**config.mk**
```make
export PLATFORM = ihp-sg13g2
export DESIGN_NAME = audio_sample_scheduler
export DESIGN_NICKNAME = d
export VERILOG_FILES = /design/src/rtl/audio_sample_scheduler.sv
export SDC_FILE = /design/constraint.sdc
export NUM_CORES = 1
export LEC_CHECK = 0
export ABC_CLOCK_PERIOD_IN_PS = 1400
export BUFFER_PORTS_ARGS = -buffer_cell sg13g2_buf_2
export CAP_MARGIN = 20
export CORE_AREA = 35 35 149 152
export DETAILED_ROUTE_END_ITERATION = 10
export DIE_AREA = 0 0 184 187
export PLACE_DENSITY = 0.81
export SKIP_CTS_REPAIR_TIMING = 1
export SKIP_LAST_GASP = 1
export SYNTH_ARGS = -nofsm -noshare
export SYNTH_HDL_FRONTEND = slang
export SYNTH_SLANG_ARGS = --single-unit
```
**constraint.sdc**
```tcl
create_clock -name clk_pcm -period 1.4 [get_ports clk_pcm]
set_input_delay 0.14 -clock clk_pcm [delete_from_list [all_inputs] [get_ports clk_pcm]]
set_output_delay 0.14 -clock clk_pcm [all_outputs]
set_load 0.03 [all_outputs]
```
**src/rtl/audio_sample_scheduler.sv**
```systemverilog
// audio_sample_scheduler: divides clk_pcm down to a sample tick. On each
// accepted tick it fetches one stereo sample from each of two sources, mixes
// them with per-channel saturation and writes the result to the output FIFO.
// Optional feature macro: AUDIO_SCHED_UNDERRUN_CNT_EN enables the source
// underrun counter. Without it, underrun_cnt is tied to zero.
module audio_sample_scheduler #(
  parameter int unsigned SAMPLE_DIV = 1134
) (
  input  logic        clk_pcm,
  input  logic        aclr,
  input  logic        enable,
  input  logic [15:0] src0_data,
  input  logic [15:0] src1_data,
  input  logic        src0_valid,
  input  logic        src1_valid,
  output logic        src0_ready,
  output logic        src1_ready,
  output logic [15:0] stereo_pcm,
  output logic        stereo_pcm_rdy,
  input  logic        fifo_full,
  output logic        overrun,
  output logic [15:0] underrun_cnt
);

  typedef enum logic [1:0] {IDLE = 2'd0, FETCH = 2'd1, MIX = 2'd2, PUSH = 2'd3} state_t;

  localparam logic [15:0] DIV_LAST = 16'(SAMPLE_DIV - 1);

  state_t      state, state_nxt;
  logic [15:0] count_p0;
  logic        tick_p0;
  logic [15:0] hold0_p1, hold1_p1;
  logic [15:0] mix_p2;
  logic        overrun_q;

  // Unsigned 8-bit add that clips at full scale instead of wrapping.
  function automatic logic [7:0] sat_add8(input logic [7:0] a, input logic [7:0] b);
    logic [8:0] sum;
    sum = {1'b0, a} + {1'b0, b};
    return sum[8] ? 8'hFF : sum[7:0];
  endfunction

  assign tick_p0 = enable && (count_p0 == DIV_LAST);

  // Sample-rate divider; parked at zero while disabled.
  always_ff @(posedge clk_pcm or posedge aclr) begin
    if (aclr)
      count_p0 <= '0;
    else if (!enable || tick_p0)
      count_p0 <= '0;
    else
      count_p0 <= count_p0 + 16'd1;
  end

  // Sequencer state register.
  always_ff @(posedge clk_pcm or posedge aclr) begin
    if (aclr)
      state <= IDLE;
    else
      state <= state_nxt;
  end

  // Next state and handshake outputs; PUSH stalls while the FIFO is full.
  always_comb begin
    state_nxt      = state;
    src0_ready     = 1'b0;
    src1_ready     = 1'b0;
    stereo_pcm_rdy = 1'b0;
    case (state)
      IDLE:  if (tick_p0) state_nxt = FETCH;
      FETCH: begin
        src0_ready = src0_valid;
        src1_ready = src1_valid;
        state_nxt  = MIX;
      end
      MIX:   state_nxt = PUSH;
      PUSH:  if (!fifo_full) begin
        stereo_pcm_rdy = 1'b1;
        state_nxt      = IDLE;
      end
      default: state_nxt = IDLE;
    endcase
  end

  // Fetch stage: a missing source keeps its previous sample.
  always_ff @(posedge clk_pcm or posedge aclr) begin
    if (aclr) begin
      hold0_p1 <= '0;
      hold1_p1 <= '0;
    end else if (state == FETCH) begin
      if (src0_valid) hold0_p1 <= src0_data;
      if (src1_valid) hold1_p1 <= src1_data;
    end
  end

  // Mix stage: left and right channels summed independently with clipping.
  always_ff @(posedge clk_pcm or posedge aclr) begin
    if (aclr)
      mix_p2 <= '0;
    else if (state == MIX)
      mix_p2 <= {sat_add8(hold0_p1[15:8], hold1_p1[15:8]),
                 sat_add8(hold0_p1[7:0],  hold1_p1[7:0])};
  end

  assign stereo_pcm = mix_p2;

  // Sticky miss flag: any tick seen while a sequence is still in flight.
  always_ff @(posedge clk_pcm or posedge aclr) begin
    if (aclr)
      overrun_q <= 1'b0;
    else if (tick_p0 && state != IDLE)
      overrun_q <= 1'b1;
  end

  assign overrun = overrun_q;

`ifdef AUDIO_SCHED_UNDERRUN_CNT_EN
  logic [1:0]  miss_p1;
  logic [16:0] under_sum;
  logic [15:0] under_q;

  assign miss_p1   = (state == FETCH) ? ({1'b0, ~src0_valid} + {1'b0, ~src1_valid}) : 2'd0;
  assign under_sum = {1'b0, under_q} + {15'd0, miss_p1};

  // Underrun counter, saturating at 16-bit full scale.
  always_ff @(posedge clk_pcm or posedge aclr) begin
    if (aclr)
      under_q <= '0;
    else if (miss_p1 != 2'd0)
      under_q <= under_sum[16] ? 16'hFFFF : under_sum[15:0];
  end

  assign underrun_cnt = under_q;
`else
  assign underrun_cnt = '0;
`endif

endmodule

```
## Word level (Yosys, flattened, before mapping)

Index checks and enable logic that the tools add are counted.

- Flip-flop bits (word level): 67
- Input port bits: 38

- Add/subtract/negate cells: 3
- Eq/ne operators: 6
- Muxes and demuxes: 10
- Reduce and logical (&&, ||, !) cells: 9

Operators by type and width:

| kind | number |
|---|---|
| adder 8 x 8 -> 9 bit | 2 |
| adder 16 x 1 -> 16 bit, second input constant | 1 |
| equality test 16 x 11 -> 1 bit, second input constant | 1 |
| 2-to-1 mux 16 bit | 1 |
| 2-to-1 mux 8 bit | 2 |
| one-hot mux 2 bit (4 select lines) | 1 |
| AND reduction 2 bit | 3 |
| equality test 2 bit, second input constant | 2 |
| 2-to-1 mux 1 bit | 4 |
| 2-to-1 mux 2 bit | 2 |
| != test 2 bit, second input constant | 2 |
| equality test 2 x 1 -> 1 bit, second input constant | 1 |
| logical AND 1 bit | 2 |
| logical NOT 2 bit | 1 |
| nonzero test 2 bit | 1 |
| logical NOT 1 bit | 1 |
| logical OR 1 bit | 1 |

## Logic depth before layout (Yosys ltp)

Gate-level depths: netlist (run 1).

- Depth after elaboration: 4
- Gate-level depth with buffers: 7
- Gate-level depth less buffers: 6

## Worst setup path after synthesis (run 1)

No wires, ideal clock.

- Kind: register to register
- From: register count_p0[0]
- To: register count_p0[15]
- Library setup time: 0.121 ns
- Data arrival time: 1.034 ns
- Slack: 0.245 ns
- Stages on the path, launching flop included: 7
- Buffers on the path: 0
- Cells stage by stage: dfrbpq_1 nand4_1 nor4_2 nand4_1 nor2_2 xnor2_1 nor2_1

- Longest elaborated chain between the ends: 4
- Elaborated cells on any way between the ends: 5

RTL lines:

| what | RTL line | RTL |
|---|---|---|
| start, declared | 30 | `logic [15:0] count_p0;` |
| start signal, assigned | 52 | `count_p0 <= count_p0 + 16'd1;` |
| parallel branches: the longest is 3 deep, another holds adder 16 x 1 -> 16 bit | - |  |
| 2-to-1 mux 16 bit * | 49 | `else if (!enable \|\| tick_p0)` |

Every way passes the cells marked *.
A chain may end at the register's enable or synchronous reset.

## Worst setup path after layout (run 1)

- From: register count_p0[0]
- To: register count_p0[9]

Same word-level chain as after synthesis.

==> flow_summary.yaml, run 1 <==
outcome:
  status: "finished with violations"
  failed_checks: "fanout limit"
clocking:
  clockRootBuffer: "buf_4"
  cts_tree: "built"
  h-tree-depth: 4
  clockBufferDepth: 2
  cts_made_buffers: 17
  cts.sinks: 67
  clkTransAtPathRegs_ps: 30
  clkLatencyLatePin_ps: 340
synth:
  seq_area_frac_synth: 0.520
  ys_types: 28
  yosysWarningCount: 1
  synth_area_um2: 6310
  ys_seq_elements: 67
  synth_area_leader_cell: "dfrbpq_1"
  syn_avg_cell_area_um2: 17.6
  yosysMostFrequentCell: "dfrbpq_1"
  synthTopCellsByCount: "dfrbpq_1, mux2_1, nor2_1"
  synthFlopType: "dfrbpq_1"
  synth_top_area_frac: 0.520
  postSynthCellCount: 359
  netlist_top_cells_area: "dfrbpq_1, mux2_1, xnor2_1"
placed_design:
  portBuffers: 57
  gp_congestion: 0.499
  dp_cells: 432
  place_ws_ps: 66.0
  dp_hpwl_mm: 10.0
routing:
  drc: 0
  viasPerCell: 5.81
  wl_metal3_mm: 5.39
  initialDrtViolationCount: 75
  vias: 2900
  detail-route-antenna-nets: 0
  drtPass1Iterations: 4
  wl_per_cell_um: 26.8
  wirelength_metal2_mm: 7.59
  dr_wl_metal4_um: 409
  drt_wl_total_mm: 13.4
power:
  vdd_ir_drop_max_v: 0.00976
  power.density_nw_per_um2: 1020
  power_uw: 8160
  p_leak_uw: 0.370
worst_setup_path:
  worstPathArrival_ps: 1500
  criticalPathCategory: "flip-flop to flip-flop"
  worstPathMaxFanout: 6
  critPathLaunchType: "flip-flop"
  critical_path_required_ps: 1610
  crit_path_end_kind: "flip-flop"
sta:
  rsz0062_at_grt: "false"
  slew_viol_final: 0
  timing.final.crit_share: 0.921
  fanout_violations: 1
  fin_ws_ps: 111
  fmax_ghz: 0.776
  clock_skew_ps: 3.69
  whs_ps: 48.6
  fin_crit_ps: 1290
  setup_viol: 0
  hold_violations: 0
  tightest_slew_ps: 320
  slew_headroom: 0.873
cells_and_area:
  syn2layout_area_growth_pct: 26.9
  post-route-util: 0.621
  antenna_cells: 0
  final_nets: 526
  drive_gt1_frac: 0.180
  instances_no_fill: 499
flow_run:
  max-cap-violations: 0
die:
  die_w_um: 184
  start_util: 0.489
  fp.dieH_um: 187
  rows: 30
  tapCellCount: 0
  core_region_area_um2: 12900
  io_pins: 74
  dieArea_um2: 34400
global_route:
  grt_use_total: 0.0499
  busiest_layer: "Metal2"
  use_metal4: 0.00285
  grt_pass1_wl_mm: 18.9
  grt_max_degree: 17
  grtUsagemetal3: 0.0735
  gr-total-overflow: 0
  use_metal2: 0.130
  antenna_found_initial: 0
  grt_pass1_vias: 2799
worst_hold_path:
  min_path_type: "primary input to async pin"
## state kept, by name, summed over array words and instances (netlist names)
register	flops
count_p0	16
hold1_p1	16
overrun	1
state	2
stereo_pcm	16
hold0_p1	16
## critical path, cell delays in order, from the launching register on
cell and delay (ps):
dfrbpq_1 240, nand4_1 250, nor2_1 190, and3_1 210, nand3_1 110, xor2_1 120
nor2_1 50
## cell families (layout without fill, tap and decap cells)
kind of cell	count (synthesis)	after routing	share of synthesized area
simple gates	132	132	0.184
other cells	1	16	0.00115
mux	33	33	0.0949
flops	67	67	0.520
xor+xnor	34	34	0.0782
compound gates	46	46	0.0747
buf+inv	46	171	0.0469
## placed cells by master (no fill, tap or decap), drive strengths merged
cell type / netlist / final
nand3: 20 / 20
a21oi: 14 / 14
buf: 24 / 102
nor4: 5 / 5
or2: 8 / 8
and3: 5 / 5
dlygate4sd3: 0 / 34
inv: 22 / 35
tielo: 1 / 16
nand2b: 8 / 8
nor3: 9 / 9
xnor2: 20 / 20
nor2b: 2 / 2
nor2: 33 / 33
or3: 2 / 2
a22oi: 8 / 8
nand2: 26 / 26
a21o: 5 / 5
a221oi: 4 / 4
dfrbpq: 67 / 67
mux2: 33 / 33
xor2: 14 / 14
and2: 7 / 7
nand4: 7 / 7
o21ai: 15 / 15
## power breakdown
group	switching (uW)	total, uW	internal [uW]
registers	499	4070	3580
logic	1380	2650	1270
clock network	543	1430	889
## final timing paths
path / from / endpoint / slack (ps) / cells past startpoint
min in group clk_pcm: src1_valid / hold1_p1[0] / 130 / 3
setup / recovery: count_p0[0] / count_p0[9] / 110 / 6
setup reg to reg: count_p0[0] / count_p0[9] / 110 / 6
hold reg to reg: overrun / overrun / 280 / 1
hold / removal: aclr / hold0_p1[3] / 50 / 2
max in group asynchronous: aclr / stereo_pcm[10] / 880 / 4
## per-layer routing
layer | up-vias | share of wire
Metal1 | 1512 | -
Metal2 | 1323 | 0.57
Metal3 | 65 | 0.40
Metal4 | 0 | 0.031
Metal5 | - | 0
## metrics by stage
stage	instance area (um^2)	setup TNS, ps
2_1_floorplan	6420	0
3_3_place_gp	6960	0
3_5_place_dp	6960	0
4_1_cts	7420	-74.8
5_1_grt	8010	0
6_report	8010	0
## layout make-up
cell class | instances | area [um^2]
clock buffers | 17 | 392
fillers | 611 | 4890
flip-flops and latches | 67 | 3280
repair buffers | 119 | 1290
inverters | 22 | 122
tie cells | 16 | 116
clock inverters | 13 | 70.8
multi-input cells | 245 | 2730
No activity file was read; power rests on OpenSTA's default activity.
==> run 2: changes to the inputs <==
--- a/config.mk
+++ b/config.mk
@@ -5,12 +5,13 @@
 export SDC_FILE = /design/constraint.sdc
 export NUM_CORES = 1
 export LEC_CHECK = 0
+export ABC_AREA = 1
 export ABC_CLOCK_PERIOD_IN_PS = 1400
 export BUFFER_PORTS_ARGS = -buffer_cell sg13g2_buf_2
 export CAP_MARGIN = 20
-export CORE_AREA = 35 35 149 152
+export CORE_AREA = 35 35 146 149
 export DETAILED_ROUTE_END_ITERATION = 10
-export DIE_AREA = 0 0 184 187
+export DIE_AREA = 0 0 181 184
 export PLACE_DENSITY = 0.81
 export SKIP_CTS_REPAIR_TIMING = 1
 export SKIP_LAST_GASP = 1
==> run 2 against run 1 <==
Against the previous run:
- the flow finishes with violations (fanout limit, setup timing)
- combinational power shrank 9.8%
- wire length shrank 6.8%
- via count shrank 8.2%
- critical endpoint is now count_p0[15]
- flip-flop and latch count is the same
- global-route usage shrank 0.17 points
- largest cell class unchanged
- clock power is essentially flat
==> flow_summary.yaml, run 2 <==
outcome:
  status: "finished with violations"
  failed_checks: "fanout limit, setup timing"
die:
  dieArea_um2: 33300
  io_pins: 74
  start_util: 0.480
  die_w_um: 181
  rows: 29
  fp.dieH_um: 184
  core_region_area_um2: 12200
  tapCellCount: 0
clocking:
  cts_tree: "built"
  clockRootBuffer: "buf_4"
  clkTransAtPathRegs_ps: 30
  cts_made_buffers: 17
  clockBufferDepth: 2
  clkLatencyLatePin_ps: 340
  cts.sinks: 67
  h-tree-depth: 4
worst_setup_path:
  critPathLaunchType: "flip-flop"
  worstPathArrival_ps: 1710
  criticalPathCategory: "flip-flop to flip-flop"
  crit_path_end_kind: "flip-flop"
  reg2reg_depth: 15
  worstPathMaxFanout: 4
  critical_path_required_ps: 1620
routing:
  initialDrtViolationCount: 92
  wl_per_cell_um: 25.1
  vias: 2663
  drtPass1Iterations: 4
  viasPerCell: 5.37
  drc: 0
  detail-route-antenna-nets: 0
  drt_wl_total_mm: 12.5
cells_and_area:
  final_nets: 523
  mostFrequentLayoutCell: "buf_2"
  antenna_cells: 0
  syn2layout_area_growth_pct: 33.0
  final_area_um2: 7770
  instances_no_fill: 496
  drive_gt1_frac: 0.240
  final_cell_mix: "buf_2, dfrbpq_1, buf_1"
sta:
  whs_ps: 70.2
  rsz0062_at_grt: "true"
  timing.final.crit_share: 1.06
  slew_headroom: 0.888
  fin_crit_ps: 1490
  fmax_ghz: 0.673
  slew_viol_final: 0
  clock_skew_ps: 3.33
  tightest_slew_ps: 280
  hold_violations: 0
  fin_ws_ps: -86.0
  fanout_violations: 1
  setup_viol: 2
worst_hold_path:
  min_path_type: "primary input to async pin"
synth:
  netlist_top_cells_area: "dfrbpq_1, mux2_1, nor2_1"
  yosysMostFrequentCell: "dfrbpq_1"
  seq_area_frac_synth: 0.562
  yosysWarningCount: 1
  synth_top_area_frac: 0.562
  postSynthCellCount: 332
  synth_area_leader_cell: "dfrbpq_1"
  synthTopCellsByCount: "dfrbpq_1, nor2_1, nand2_1"
  ys_seq_elements: 67
  synthFlopType: "dfrbpq_1"
  syn_avg_cell_area_um2: 17.6
  ys_types: 24
  synth_area_um2: 5840
power:
  power_uw: 7720
  power.density_nw_per_um2: 994
  power.internal_uw: 5580
  p_switching_uw: 2140
  p_leak_uw: 0.331
  vdd_ir_drop_max_v: 0.0130
  comb_power_share: 0.310
  clockPowerShare: 0.187
  pwr-share-seq: 0.503
  swShare: 0.277
global_route:
  gr-total-overflow: 0
  grt_max_degree: 17
  grt_pass1_wl_mm: 17.6
  antenna_found_initial: 0
  grt_pass1_vias: 2566
  grt_use_total: 0.0483
placed_design:
  dp_hpwl_mm: 9.27
  dp_cells: 421
  dpl_cell_area_um2: 6600
  portBuffers: 57
  gp_congestion: 0.529
flow_run:
  max-cap-violations: 0
## run 2: path summary, 6_finish.rpt
check                            startpoint      endpoint  slack [ps]
worst min register to register      overrun       overrun         280
max in group asynchronous              aclr  hold0_p1[14]         870
worst max-delay path            count_p0[1]  count_p0[15]         -90
min in group clk_pcm             src1_valid   hold1_p1[9]          80
worst max register to register  count_p0[1]  count_p0[15]         -90
worst min-delay path                   aclr   hold1_p1[5]          70
## run 2: power groups by stage
| stage | combinational [uW] | clock (uW) | sequential [uW] |
|---|---|---|---|
| after detailed placement | 2200 | 0 | 3890 |
| after global routing | 2650 | 1560 | 3940 |
| after CTS | 2210 | 1470 | 3870 |
| after floorplan | 1420 | 0 | 3990 |
| final | 2390 | 1440 | 3880 |
| after global placement | 2150 | 0 | 3870 |
## run 2: layer usage
layer / vias up / wire length [um] / global-route usage
Metal5: - / 0 / 0
Metal3: 37 / 5510 / 0.0815
Metal2: 1199 / 6800 / 0.115
Metal1: 1427 / - / -
Metal4: 0 / 167 / 0
## run 2: cells by family after synthesis
kind of cell,after synthesis,share of synthesized area
and+or+nand+nor,140,0.204
AOI/OAI and AO/OA,34,0.0534
other,1,0.00124
xor gates and xnor gates,12,0.0298
buffers and inverters,46,0.0500
muxes,32,0.0994
DFF,67,0.562
## run 2: critical path, cell delays in order, from the launching register on
cell	delay (ps)
dfrbpq_2	200
nand2_2	70
nor2b_2	80
nand2_2	70
nor2_2	90
nand2_2	70
nor2_2	80
nand2_2	60
nor2b_2	80
nand2_2	70
nor2b_2	70
nand2_2	70
nor3_2	140
and2_1	150
nor2_2	50
nor2_2	40
## run 2: per-stage QoR
| step | setup WS [ps] | utilization | setup TNS [ps] |
|---|---|---|---|
| global route | -176 | 0.639 | -1440 |
| detailed placement | -24.7 | 0.543 | -24.7 |
| finish | -86.0 | 0.639 | -162 |
| floorplan | 49.3 | - | 0 |
| CTS | -47.9 | 0.581 | -106 |
| global placement | 44.0 | 0.543 | 0 |
## run 2: area by class of cell
type | count | area [um^2]
Sequential cell | 67 | 3300
Fill cell | 606 | 4390
Clock buffer | 17 | 392
Tie cell | 16 | 116
Inverter | 23 | 127
Clock inverter | 13 | 70.8
Multi-Input combinational cell | 218 | 2320
Timing Repair Buffer | 142 | 1450
==> run 3: changes to the inputs <==
--- a/config.mk
+++ b/config.mk
@@ -6,7 +6,7 @@
 export NUM_CORES = 1
 export LEC_CHECK = 0
 export ABC_AREA = 1
-export ABC_CLOCK_PERIOD_IN_PS = 1400
+export ABC_CLOCK_PERIOD_IN_PS = 1300
 export BUFFER_PORTS_ARGS = -buffer_cell sg13g2_buf_2
 export CAP_MARGIN = 20
 export CORE_AREA = 35 35 146 149
@@ -14,7 +14,6 @@
 export DIE_AREA = 0 0 181 184
 export PLACE_DENSITY = 0.81
 export SKIP_CTS_REPAIR_TIMING = 1
-export SKIP_LAST_GASP = 1
 export SYNTH_ARGS = -nofsm -noshare
 export SYNTH_HDL_FRONTEND = slang
 export SYNTH_SLANG_ARGS = --single-unit
==> constraint.sdc (replaced) <==
create_clock -name clk_pcm -period 1.3 [get_ports clk_pcm]
set_input_delay 0.13 -clock clk_pcm [delete_from_list [all_inputs] [get_ports clk_pcm]]
set_output_delay 0.13 -clock clk_pcm [all_outputs]
set_load 0.03 [all_outputs]
==> run 3 against run 2 <==
Against the previous run:
- the run still ends with fanout limit, setup timing unresolved
- maximum frequency rose by 8.0%
- cell count rose by 2.4%
- non-clock buffer count rose by 12
- flip-flop and latch count did not move
- wire length rose by 4.9%
- sequential power rose by 8.0%
==> flow_summary.yaml, run 3 (synthesis gave the netlist of run 2 again) <==
global_route:
  grt_use_total: 0.0486
  grt_max_degree: 17
  grt_pass1_wl_mm: 17.9
  gr-total-overflow: 0
  grt_pass1_vias: 2630
  antenna_found_initial: 0
worst_setup_path:
  rrSetupSlack_ps: -80
  slowest_delay_ps: 190
  criticalPathCategory: "flip-flop to flip-flop"
  critPathBufInv: 0
  crit_family: "simple AND/OR/NAND/NOR gates"
  critical_path_required_ps: 1520
  crit_path_end_kind: "flip-flop"
  slowest_stage: "dfrbpq_2"
  crit_chain: "nand2_2 > nor2b_2 > nand2_2 > nor2_2 > nand2_2 > nor2_2 > nand2_2 > nor2b_2 > nand2_2 > nor2b_2 > nand2_2 > nor3_2 > and2_1 > nor2_2 > nor2_2"
  worstPathMaxFanout: 4
  reg2reg_depth: 15
  critPathLaunchType: "flip-flop"
  reg2reg_to: "count_p0[15]"
  worstPathArrival_ps: 1590
  r2r_start: "count_p0[0]"
  crit_path_frequent_cell: "nand2_2"
sta:
  timing.final.crit_share: 1.06
  whs_ps: 34.6
  fin_ws_ps: -75.5
  fmax_ghz: 0.727
  hold_violations: 0
  fin_crit_ps: 1380
  tightest_slew_ps: 266
  clock_skew_ps: 7.25
  fanout_violations: 1
  setup_viol: 4
  slew_viol_final: 0
  finalSetupTns_ps: -141
  rsz0062_at_grt: "true"
  slew_headroom: 0.894
routing:
  drtPass1Iterations: 4
  initialDrtViolationCount: 117
  wl_per_cell_um: 25.8
  drc: 0
  detail-route-antenna-nets: 0
  vias: 2732
  viasPerCell: 5.38
  drt_wl_total_mm: 13.1
die:
  core_region_area_um2: 12200
  dieArea_um2: 33300
  rows: 29
  io_pins: 74
  tapCellCount: 0
  fp.dieH_um: 184
  start_util: 0.480
  die_w_um: 181
outcome:
  failed_checks: "fanout limit, setup timing"
  status: "finished with violations"
cells_and_area:
  drive_gt1_frac: 0.341
  final_cell_mix: "buf_2, dfrbpq_1, buf_1"
  post-route-util: 0.672
  final_area_um2: 8170
  fill_cells: 538
  syn2layout_area_growth_pct: 39.9
  antenna_cells: 0
  instances_no_fill: 508
  mostFrequentLayoutCell: "buf_2"
  final_nets: 535
power:
  power.density_nw_per_um2: 1080
  vdd_ir_drop_max_v: 0.0187
  p_leak_uw: 0.319
worst_hold_path:
  min_path_type: "primary input to async pin"
placed_design:
  dp_cells: 425
  dp_hpwl_mm: 9.55
  gp_congestion: 0.538
  dpl_cell_area_um2: 6650
  portBuffers: 57
clocking:
  clockRootBuffer: "buf_4"
  clkTransAtPathRegs_ps: 30
  h-tree-depth: 4
  cts_made_buffers: 17
  cts_tree: "built"
  clkLatencyLatePin_ps: 340
  clockBufferDepth: 2
  cts.sinks: 67
flow_run:
  max-cap-violations: 0
==> run 3: changes by cell type in the layout (fill, tap and decap cells not counted), sizes merged <==
| cell | change |
|---|---|
| buf | +12 |
==> run 3: power breakdown <==
group / internal, uW / switching, uW
Combinational: 1440 / 1610
Clock: 957 / 596
Sequential: 3850 / 343
==> run 3: worst max path at each step <==
stage	start	depth (start not counted)	to
finish	count_p0[0]	15	count_p0[15]
floorplan	count_p0[0]	15	count_p0[15]
CTS	state[0]	6	src0_ready
global placement	count_p0[0]	15	count_p0[15]
global route	count_p0[0]	15	count_p0[15]
detailed placement	count_p0[1]	15	count_p0[15]
==> run 3: worst register-to-register path: stages (launching register included) <==
cell	delay, ps
dfrbpq_2	190
nand2_2	60
nor2b_2	70
nand2_2	60
nor2_2	70
nand2_2	60
nor2_2	70
nand2_2	60
nor2b_2	70
nand2_2	60
nor2b_2	60
nand2_2	60
nor3_2	140
and2_1	140
nor2_2	40
nor2_2	50
==> run 3: through the flow <==
step | power [uW] | worst slack [ps]
6_report | 8790 | -75.5
5_1_grt | 9240 | -180
4_1_cts | 8170 | -96.3
3_5_place_dp | 6590 | -73.9
3_3_place_gp | 6500 | 12.8
2_1_floorplan | 5830 | -34.4
==> run 3: cell type report <==
| type | count | area, um^2 | share of cell area |
|---|---|---|---|
| Sequential cell | 67 | 3300 | 0.404 |
| Multi-Input combinational cell | 218 | 2550 | 0.312 |
| Timing Repair Buffer | 154 | 1610 | 0.197 |
| Clock buffer | 17 | 392 | 0.0480 |
| Inverter | 23 | 131 | 0.0160 |
| Tie cell | 16 | 116 | 0.0142 |
| Clock inverter | 13 | 70.8 | 0.00866 |
==> run 3: metal layers <==
| layer | vias to the layer above | wire [um] | track usage |
|---|---|---|---|
| Metal3 | 43 | 5710 | 0.0793 |
| Metal1 | 1460 | - | - |
| Metal4 | 0 | 239 | 0 |
| Metal2 | 1229 | 7140 | 0.120 |
| Metal5 | - | 0 | 0 |
